--- src/rtl/input_stage.sv ---
// Ingress stage of the quantized linear layer: buffers one activation vector,
// sums it for zero-point correction, then replays it once per output neuron.
module input_stage #(
  parameter int PRECISION      = 8,
  parameter int N_INPUTS       = 16,
  parameter int N_PASSES       = 4,
  parameter int BIAS_PRECISION = 32
) (
  input  logic                                            clk,
  input  logic                                            rst,
  input  logic                                            in_valid,
  output logic                                            in_ready,
  input  logic [PRECISION-1:0]                            in_data,
  output logic                                            out_valid,
  input  logic                                            out_ready,
  output logic [PRECISION-1:0]                            out_data,
  output logic                                            out_first,
  output logic                                            out_last,
  output logic [((N_PASSES > 1) ? $clog2(N_PASSES) : 1)-1:0] pass_idx,
  output logic [BIAS_PRECISION-1:0]                       ai,
  output logic                                            ai_valid
);

  localparam int IW = $clog2(N_INPUTS);
  localparam int PW = (N_PASSES > 1) ? $clog2(N_PASSES) : 1;
  localparam logic [IW-1:0] LAST_IDX  = IW'(N_INPUTS - 1);
  localparam logic [PW-1:0] LAST_PASS = PW'(N_PASSES - 1);

  typedef enum logic {LOAD, REPLAY} state_t;

  state_t                    state_q, state_d;
  logic [IW-1:0]             wr_idx_q, wr_idx_d;
  logic [IW-1:0]             rd_idx_q, rd_idx_d;
  logic [PW-1:0]             pass_q, pass_d;
  logic [BIAS_PRECISION-1:0] ai_q, ai_d;
  logic [PRECISION-1:0]      buf_q [N_INPUTS];

  logic in_hs;
  logic out_hs;

  assign in_hs  = (state_q == LOAD) && in_valid;
  assign out_hs = (state_q == REPLAY) && out_ready;

  always_comb begin
    state_d   = state_q;
    wr_idx_d  = wr_idx_q;
    rd_idx_d  = rd_idx_q;
    pass_d    = pass_q;
    ai_d      = ai_q;
    in_ready  = 1'b0;
    out_valid = 1'b0;
    out_data  = '0;
    out_first = 1'b0;
    out_last  = 1'b0;
    ai_valid  = 1'b0;
    case (state_q)
      LOAD: begin
        in_ready = 1'b1;
        if (in_hs) begin
          ai_d = ai_q + BIAS_PRECISION'(in_data);
          if (wr_idx_q == LAST_IDX) begin
            wr_idx_d = '0;
            rd_idx_d = '0;
            pass_d   = '0;
            state_d  = REPLAY;
          end else begin
            wr_idx_d = wr_idx_q + IW'(1);
          end
        end
      end
      REPLAY: begin
        out_valid = 1'b1;
        ai_valid  = 1'b1;
        out_data  = buf_q[rd_idx_q];
        out_first = (rd_idx_q == '0);
        out_last  = (rd_idx_q == LAST_IDX);
        if (out_hs) begin
          if (rd_idx_q == LAST_IDX) begin
            rd_idx_d = '0;
            // Final element of the final pass frees the buffer for the next vector.
            if (pass_q == LAST_PASS) begin
              pass_d  = '0;
              ai_d    = '0;
              state_d = LOAD;
            end else begin
              pass_d = pass_q + PW'(1);
            end
          end else begin
            rd_idx_d = rd_idx_q + IW'(1);
          end
        end
      end
      default: state_d = LOAD;
    endcase
  end

  always_ff @(posedge clk) begin
    if (rst) begin
      state_q  <= LOAD;
      wr_idx_q <= '0;
      rd_idx_q <= '0;
      pass_q   <= '0;
      ai_q     <= '0;
    end else begin
      state_q  <= state_d;
      wr_idx_q <= wr_idx_d;
      rd_idx_q <= rd_idx_d;
      pass_q   <= pass_d;
      ai_q     <= ai_d;
    end
  end

  // Buffer is pure data storage; its contents are meaningless until reloaded.
  always_ff @(posedge clk) begin
    if (in_hs) buf_q[wr_idx_q] <= in_data;
  end

  assign pass_idx = pass_q;
  assign ai       = ai_q;

endmodule

--- config.mk ---
export PLATFORM = asap7
export DESIGN_NAME = input_stage
export DESIGN_NICKNAME = d
export VERILOG_FILES = /design/src/rtl/input_stage.sv
export SDC_FILE = /design/constraint.sdc
export NUM_CORES = 1
export LEC_CHECK = 0
export BUFFER_PORTS_ARGS = -buffer_cell BUFx4_ASAP7_75t_R
export CELL_PAD_IN_SITES_DETAIL_PLACEMENT = 0
export CELL_PAD_IN_SITES_GLOBAL_PLACEMENT = 1
export CORE_MARGIN = 1
export CORE_UTILIZATION = 44
export CORNER = BC
export CTS_CLUSTER_DIAMETER = 25
export DETAILED_ROUTE_END_ITERATION = 12
export PLACE_DENSITY = 0.78
export SETUP_SLACK_MARGIN = 50.0
export SLEW_MARGIN = 15
export SYNTH_ARGS = -nofsm -noshare
export SYNTH_HDL_FRONTEND = slang
export SYNTH_SLANG_ARGS = --single-unit
export TNS_END_PERCENT = 10
--- constraint.sdc ---
# times in ps, capacitances in fF
create_clock -name clk -period 230 [get_ports clk]
set_clock_uncertainty 5 [all_clocks]
set_input_delay 0 -clock clk [delete_from_list [all_inputs] [get_ports clk]]
set_output_delay 0 -clock clk [all_outputs]
set_load 5 [all_outputs]
==> results.md, run 1 <==
* Drt initial violations at 284
* HP Class: in2reg
* Fraction of layout cells with a size suffix above 1 at 44.69%
* Non-filler instance count after layout at 1,352
* CTS tree: built
* Worst Setup Path Type: reg2out
* Largest cells by area after synthesis: DFFHQNx1 38%, AO21x1 8.2%, NAND2x1 6.9%
* Max_cap viols at 0
* Final worst setup slack at -46.74 ps
* Pleak at 125.4 nW
* Max Transition Viols Final at 0
* Area growth syn-to-layout at 22.96%
* Post-synth cell types at 38
* Tot GR Track Use at 10.16%
* HP Start: in_data[5]
* Worst slew pin tran at 75.34 ps
* Required @ worst endpoint at 225 ps
* Synth Flop Type: DFFHQNx1
* Power per cell area at 20,110 nW/µm²
* Die Wd at 19.37 µm
* Fmax at 3614 MHz
* R2r startpoint: ai[0]$_SDFFE_PP0P_
* DP HPWL at 2005 µm
* Largest net degree at the start of global routing at 31
* Register bit total from synthesis at 175
* Fin util at 54.52%
* Final hold viol count at 0
* Die area at 375.3 µm²
* Part of the Yosys area used for sequential elements at 38.42%
* Routed WL at 3065 µm
* I/O pin cnt at 59
* M4 WL at 277 µm
* Vias in the first global route at 9,025
* Number of H-tree levels at 4
* Headroom to the max-slew limit at 76.46%
* Fin crit share at 120.3%
* Critical path arrival at 272 ps
* Vias per cell at 7.450
* Post-Syn Instances at 1,081
* Failing checks: setup timing
* IO buf count at 58
* RSZ-0062 raised after global routing: yes
* Final setup viols at 23
* Fin nets at 1,224
* First-pass GRT wire length at 4761 µm
* M2 Routed Length at 1322 µm
* Iteration count of the initial detailed-routing pass at 4
* CTS root buffer: BUFx4
* Cell Rows at 64
* Clock latency on the worst-skew pair at 65 ps
* CP Max Fanout at 30
* N_diodes at 0
* Average size of a mapped cell at 0.1229 µm²
* Leading area contributor after synthesis: DFFHQNx1
* Final Instance Area at 163.3 µm²
* CTS sink count at 175
* DR WL M3 at 1432 µm
* Routed Antenna Nets at 0
* Routed len/inst at 2.267 µm
* Top-count cell post-synth: DFFHQNx1
* Ys async rst share at 0%
* Clk buf depth at 2
* Pwr Total at 3.284 mW
* GRT overflow at 0
* Status: finished with violations
* Initial Util at 44.34%
* Core area at 299.5 µm²
* Dpl ws at -12.62 ps
* DRC Markers at 0
* Synthesized area at 132.8 µm²
* Worst Setup Start Kind: register
* Placer Congestion at 0.5488
* Placed Cells at 1,265
* VDD IR max at 7158 µV
* Via count at 10,070
* Post-route minimum period at 276.7 ps
* Total CTS buffers at 17
* CP Capture Type: primary output
* Post-synth top cells: 175 x DFFHQNx1, 125 x AO21x1, 115 x INVx1
* Area after DPL at 143.9 µm²
* Reg2Reg Setup Slack at -9 ps
* Clk slew on worst S/H paths at 14 ps
* Post-synth top area share at 38.42%
* Die Span Y at 19.37 µm
* Yosys warns at 1
* Syn_nets at 1,094
==> sequential cells by signal, summed over array words and instances (netlist names), named ones only <==
| register | cells |
|---|---|
| buf_q | 128 |
| rd_idx_q | 4 |
| wr_idx_q | 4 |
| pass_idx | 2 |
| ai | 32 |
| state_q | 1 |
==> metrics by stage <==
stage	hold WS [ps]	setup TNS, ps
floorplan	10.41	-239.5
CTS	1.066	-397.5
finish	3.383	-448.6
detailed placement	15.25	-181.4
global route	1.708	-611.6
global placement	14.78	-110.4
==> report_power, final <==
group	switching, mW	internal, mW	total [mW]
clock	0.473	0.667	1.14
combinational	0.278	0.394	0.672
sequential	0.119	1.35	1.47
==> kinds of logic (layout without fill, tap and decap cells) <==
family / after synthesis / after routing / synth area share, %
AOI/OAI and AO/OA: 314 / 314 / 25.15
xor gates and xnor gates: 9 / 9 / 1.087
adders and majority gates: 5 / 5 / 0.5489
buffers and inverters: 199 / 341 / 8.651
DFF: 175 / 175 / 38.42
and+or+nand+nor: 379 / 380 / 26.14
==> layer usage <==
metal / share of wire, % / vias to the layer above / GRT usage, %
M7: 0 / - / 0
M4: 9.0 / 36 / 2.442
M2: 43 / 5550 / 26.27
M6: 0 / 0 / 0
M5: 1.0 / 0 / 1.635
M1: - / 3941 / -
M3: 47 / 546 / 19.21
==> critical path, cell delays in order (launching register included) <==
cell      delay (ps)
DFFHQNx1          43
BUFx6f            22
BUFx3             28
OA211x2           28
OR3x1             22
AND3x1            15
OA21x2            19
BUFx6f            14
==> area by class of cell <==
class | instances | area, µm²
fill | 1514 | 136.2
multi-input combinational | 708 | 76.08
sequential | 175 | 51.12
timing repair buffer | 194 | 21.05
clock buffer | 25 | 5.293
inverter | 115 | 5.118
tap | 128 | 3.732
clock inverter | 7 | 0.9040
==> timing repair <==
action / in CTS / in global routing
hold endpoints to repair: 155 / 0
pin swaps: 109 / 103
endpoints found under the setup margin: 176 / 171
hold buffers: 34 / 0
gates resized for setup: 137 / 57
cloned: 10 / 0
setup buffers: 10 / 1
==> placed cells by master (no fill, tap or decap), drive strengths merged <==
cell type,instances
AO221,1
OR3,45
NOR2,77
AND2,38
AO31,5
AND5,4
OR4,21
AOI211,5
AO211,3
XOR2,3
XNOR2,6
OR5,12
AND4,7
DFFHQN,175
OA33,1
BUF,219
OA211,69
AO21,126
NAND3,2
OAI21,16
NOR3,4
AO32,4
AND3,54
CKINVDC,1
OA31,2
AOI21,4
INV,121
OA21,75
NAND2,104
OR2,12
MAJ,4
FA,1
AO22,3
==> path summary, 6_finish.rpt <==
check        depth (start not counted)                     to
max reg2reg                         11    ai[12]$_SDFFE_PP0P_
min reg2reg                          2  buf_q[7][5]$_DFFE_PP_
min                                  5  buf_q[4][5]$_DFFE_PP_
max                                  7            out_data[4]
No activity file was read; power rests on OpenSTA's default activity.
==> run 2: changes to the inputs <==
BUFFER_PORTS_ARGS = -buffer_cell BUFx2_ASAP7_75t_R   (was -buffer_cell BUFx4_ASAP7_75t_R)
SLEW_MARGIN = 10   (was 15)
==> run 2 against run 1 <==
- the run still ends with setup timing unresolved
- utilization is 1.3 points lower
- cell area is 2.4% lower
- sequential share of layout area is 0.77 points higher
- sequential power hardly changed
- final cell count is 1.1% higher
- register-to-register slack hardly changed
- combinational power is 4.5% lower
- non-clock buffer count is 16 higher
- die area stayed put
- worst hold slack better by 0.070 ps
- via count is 0.43% higher
- critical path depth is 2 higher
- critical path type unchanged
- critical endpoint is now out_data[3]
- largest power group unchanged
==> results.md, run 2 (synthesis gave the netlist of run 1 again) <==
* Number of H-tree levels at 4
* Most common cell after layout, fill and taps aside: DFFHQNx1
* GRT overflow at 0
* Fin nets at 1,239
* Tot GR Track Use at 10.09%
* N_diodes at 0
* Setup TNS at -398.7 ps
* Power share of the sequential group at 44.3%
* Power per cell area at 20,440 nW/µm²
* I/O pin cnt at 59
* Most frequent cells in the layout: 169 x DFFHQNx1, 123 x AO21x1, 111 x INVx1
* Vias per cell at 7.400
* Logic pwr share at 19.7%
* Net Switching at 0.9045 mW
* Failing checks: setup timing
* Total CTS buffers at 17
* Reg2Reg Setup Slack at -10 ps
* Drt initial violations at 227
* Routed Antenna Nets at 0
* Status: finished with violations
* Worst Setup Start Kind: register
* Final hold viol count at 0
* Via count at 10,120
* Max Transition Viols Final at 0
* Core area at 299.5 µm²
* HP Class: in2reg
* Cell Rows at 64
* IO buf count at 58
* Die area at 375.3 µm²
* Max_cap viols at 0
* CTS sink count at 175
* Pleak at 118.3 nW
* R2r startpoint: ai[0]$_SDFFE_PP0P_
* Final setup viols at 23
* Largest net degree at the start of global routing at 41
* Initial Util at 44.34%
* Final worst setup slack at -42.96 ps
* Hold path cells at 7
* Fmax at 3664 MHz
* Iteration count of the initial detailed-routing pass at 4
* Routed WL at 3050 µm
* CP Max Fanout at 5
* Worst Hold End: ai[1]$_SDFFE_PP0P_
* Routed len/inst at 2.231 µm
* Pwr Total at 3.258 mW
* Worst Setup Path Type: reg2out
* Fin crit share at 118.7%
* Headroom to the max-slew limit at 81.47%
* Worst slew pin tran at 59.30 ps
* CTS root buffer: BUFx4
* Die Wd at 19.37 µm
* Top reg by flops: buf_q
* RR Endpoint: ai[13]$_SDFFE_PP0P_
* Fraction of layout cells with a size suffix above 1 at 40.19%
* First-pass GRT wire length at 4725 µm
* P_int at 2.353 mW
* Dpl ws at -8.494 ps
* Post-route minimum period at 273.0 ps
* Vias in the first global route at 9,102
* Die Span Y at 19.37 µm
* Clk slew on worst S/H paths at 16 ps
* Clk buf depth at 2
* Critical path arrival at 268 ps
* RSZ-0062 raised after global routing: yes
* HP Start: rst
* DRC Markers at 0
* Worst r2r path cells at 11
* CP Capture Type: primary output
* Max reg flops at 128
* Sw Ratio at 27.77%
* Clock power share at 36.0%
* Required @ worst endpoint at 225 ps
* Placer Congestion at 0.5535
* VDD IR max at 7989 µV
* Clock latency on the worst-skew pair at 64 ps
* CTS tree: built
* DP HPWL at 2029 µm
* Area growth syn-to-layout at 20.01%
run 2: cell type report:
cell class              instances  area, µm²
repair buffers                210      20.05
fillers                      1583      140.1
multi-input cells             707      72.08
flip-flops and latches        175      51.12
inverters                     115      5.088
clock inverters                12      2.639
clock buffers                  20      4.680
well taps                     128      3.732
run 2: how the worst max path moves through the flow:
stage                             startpoint             endpoint  cells past startpoint
floorplan           rd_idx_q[0]$_SDFFE_PP0P_  ai[13]$_SDFFE_PP0P_                      8
global route                        register          out_data[1]                     10
global placement          ai[0]$_SDFFE_PP0P_   ai[8]$_SDFFE_PP0P_                     11
CTS                                 register          out_data[1]                     10
finish                              register          out_data[3]                      9
detailed placement        ai[0]$_SDFFE_PP0P_  ai[29]$_SDFFE_PP0P_                     11
run 2: per-stage QoR:
step / instances / utilization, % / area, µm² / hold slack, ps
floorplan: 1081 / - / 133.5 / 10.41
global placement: 1273 / 47.72 / 142.9 / 15.50
detailed placement: 1273 / 47.72 / 142.9 / 15.39
CTS: 1365 / 52.72 / 157.9 / 0.4688
global route: 1367 / 53.21 / 159.4 / 2.605
finish: 1367 / 53.21 / 159.4 / 3.453
run 2: power groups by stage:
stage	registers (mW)	logic, mW	clock network, mW
2_1_floorplan	1.47	0.528	0
3_3_place_gp	1.48	0.598	0
3_5_place_dp	1.48	0.600	0
4_1_cts	1.44	0.632	1.18
5_1_grt	1.45	0.671	1.21
6_report	1.44	0.642	1.17
run 2: per-layer routing:
layer / vias to the layer above / global-route usage (%) / routed length [µm]
M1: 3970 / - / -
M2: 5561 / 25.99 / 1304
M3: 539 / 19.18 / 1415
M4: 46 / 2.178 / 288
M5: 0 / 1.889 / 42
M6: 0 / 0 / 0
M7: - / 0 / 0
run 2: repair_timing:
action	in CTS	in global routing
setup buffers	10	0
hold buffers	43	0
pin swaps	71	56
gates resized for setup	83	26
hold endpoints to repair	155	0
cloned	7	2
endpoints found under the setup margin	150	168
run 2: critical path: stages, from the launching register on:
cell and delay [ps]:
DFFHQNx2 47, BUFx6f 19, BUFx12f 15, BUFx12f 15, NAND2x1 6, OA211x2 27, OR3x1 21, AND3x1 14
OA21x2 18, BUFx6f 14
==> run 3: changes to the inputs <==
GPL_TIMING_DRIVEN = 1   (was not set)
RECOVER_POWER = 50   (was not set)
==> run 3 against run 2 <==
- the run still ends with setup timing unresolved
- critical endpoint is now out_data[1]
- sequential share of layout area is 0.17 points higher
- global-route usage unchanged
- sequential power about the same
- largest cell class unchanged
==> results.md, run 3 (synthesis gave the netlist of run 1 again) <==
* Status: finished with violations
* Failing checks: setup timing
* CP Capture Type: primary output
* Vias per cell at 7.404
* CTS root buffer: BUFx4
* Fin crit share at 118.9%
* Clk slew on worst S/H paths at 16 ps
* Drt initial violations at 244
* RSZ-0062 raised after global routing: yes
* Critical path arrival at 269 ps
* CP max stage delay at 48 ps
* Routed len/inst at 2.234 µm
* Top reg by flops: buf_q
* Core area at 299.5 µm²
* Fill count at 1,596
* Fmax at 3656 MHz
* RR Endpoint: ai[13]$_SDFFE_PP0P_
* Final worst setup slack at -43.51 ps
* Final hold viol count at 0
* Die Span Y at 19.37 µm
* Fin nets at 1,239
* N_diodes at 0
* Max Transition Viols Final at 0
* Area growth syn-to-layout at 19.37%
* Multi-input gate area at 71.75 µm²
* Worst Setup Start Kind: register
* Cell Rows at 64
* Final Instance Area at 158.5 µm²
* First-pass GRT wire length at 4725 µm
* I/O pin cnt at 59
* DP HPWL at 2029 µm
* Die area at 375.3 µm²
* Vias in the first global route at 9,102
* Clk buf depth at 2
* Required @ worst endpoint at 225 ps
* HP Start: rst
* Max_cap viols at 0
* Pleak at 116.3 nW
* Register area at 51.12 µm²
* Most common cell after layout, fill and taps aside: DFFHQNx1
* Die Wd at 19.37 µm
* CP Max Fanout at 5
* Tot GR Track Use at 10.09%
* Total CTS buffers at 17
* Headroom to the max-slew limit at 73.87%
* Worst path cell trace: BUFx6f -> BUFx12f -> BUFx6f -> AND2x4 -> AO21x1 -> OA21x2 -> OAI21x1 -> AND3x1 -> OA21x2 -> BUFx6f
* Placer Congestion at 0.5535
* HP Class: in2reg
* Clock latency on the worst-skew pair at 66 ps
* Worst setup path endpoint: out_data[1]
* Crit-path slowest cell: DFFHQNx2
* Pwr Total at 3.253 mW
* Via count at 10,120
* Fin util at 52.93%
* IO buf count at 58
* Area after DPL at 142.9 µm²
* Worst r2r path cells at 11
* CTS tree: built
* Iteration count of the initial detailed-routing pass at 4
* Number of H-tree levels at 4
* Post-route minimum period at 273.5 ps
* Most used cell, CP: BUFx6f
* Routed Antenna Nets at 0
* Max reg flops at 128
* Reg2Reg Setup Slack at -10 ps
* R2r startpoint: ai[0]$_SDFFE_PP0P_
* Largest net degree at the start of global routing at 41
* Worst Setup Path Type: reg2out
* VDD IR max at 7975 µV
* Most frequent cells in the layout: 169 x DFFHQNx1, 123 x AO21x1, 117 x BUFx2
* DRC Markers at 0
* Initial Util at 44.34%
* GRT overflow at 0
* Final setup viols at 24
* Routed WL at 3054 µm
* CTS sink count at 175
* Worst slew pin tran at 83.61 ps
* Power per cell area at 20,520 nW/µm²
* Fraction of layout cells with a size suffix above 1 at 39.79%
[run 3: cell count changes in the layout (fill, tap and decap cells not counted), moves of 2 or more]
cell    previous run  this run
AND2x2            30        32
AND3x1            52        54
AND3x2             2         0
BUFx2             92       117
BUFx3             75        53
BUFx6f            26        24
[run 3: area by class of cell]
class / instances / share of cell area, %
clock buffers: 20 / 2.952
clock inverters: 12 / 1.665
inverters: 115 / 3.201
multi-input cells: 707 / 45.26
flip-flops and latches: 175 / 32.25
well taps: 128 / 2.354
repair buffers: 210 / 12.32
[run 3: timing repair]
action | CTS | global route
gates resized for setup | 83 | 26
hold endpoints to repair | 155 | 0
cloned | 7 | 2
setup endpoints to repair | 150 | 168
hold buffers | 43 | 0
pin swaps | 71 | 56
setup buffers | 10 | 0
[run 3: routing by layer]
layer | track usage, % | wire (µm) | part of all wire, %
M2 | 25.99 | 1313 | 43
M3 | 19.18 | 1416 | 46
M4 | 2.178 | 280 | 9.2
M7 | 0 | 0 | 0
M5 | 1.889 | 43 | 1.4
M6 | 0 | 0 | 0
[run 3: worst min path at each step]
stage / end / slack (ps) / cells after the start
after CTS: buf_q[6][2]$_DFFE_PP_ / 0.5 / 5
after global routing: ai[1]$_SDFFE_PP0P_ / 3 / 7
after detailed placement: ai[1]$_SDFFE_PP0P_ / 15 / 2
after global placement: ai[1]$_SDFFE_PP0P_ / 15 / 2
final: ai[1]$_SDFFE_PP0P_ / 3 / 7
after floorplan: pass_idx[1]$_SDFFE_PP0P_ / 10 / 2
[run 3: critical path: cells and delay by family (launching register included)]
family	cells	cell delay [ps]
buf+inv	4	63
compound gates	4	56
flops	1	48
simple gates	2	33
[run 3: report_power, final]
| part | switching (mW) | internal [mW] | total, mW |
|---|---|---|---|
| Combinational | 0.275 | 0.363 | 0.638 |
| Clock | 0.536 | 0.636 | 1.17 |
| Sequential | 0.0923 | 1.35 | 1.44 |
[run 3: through the flow]
step                      instances  hold slack (ps)  setup slack [ps]  setup TNS [ps]
after CTS                      1365           0.4688            -44.58          -407.4
after detailed placement       1273            15.39            -8.494          -97.32
final                          1367            2.982            -43.51          -401.1
after global routing           1367            2.605            -53.41          -642.2
after global placement         1273            15.50            -9.676          -95.58
after floorplan                1081            10.41            -19.77          -239.5
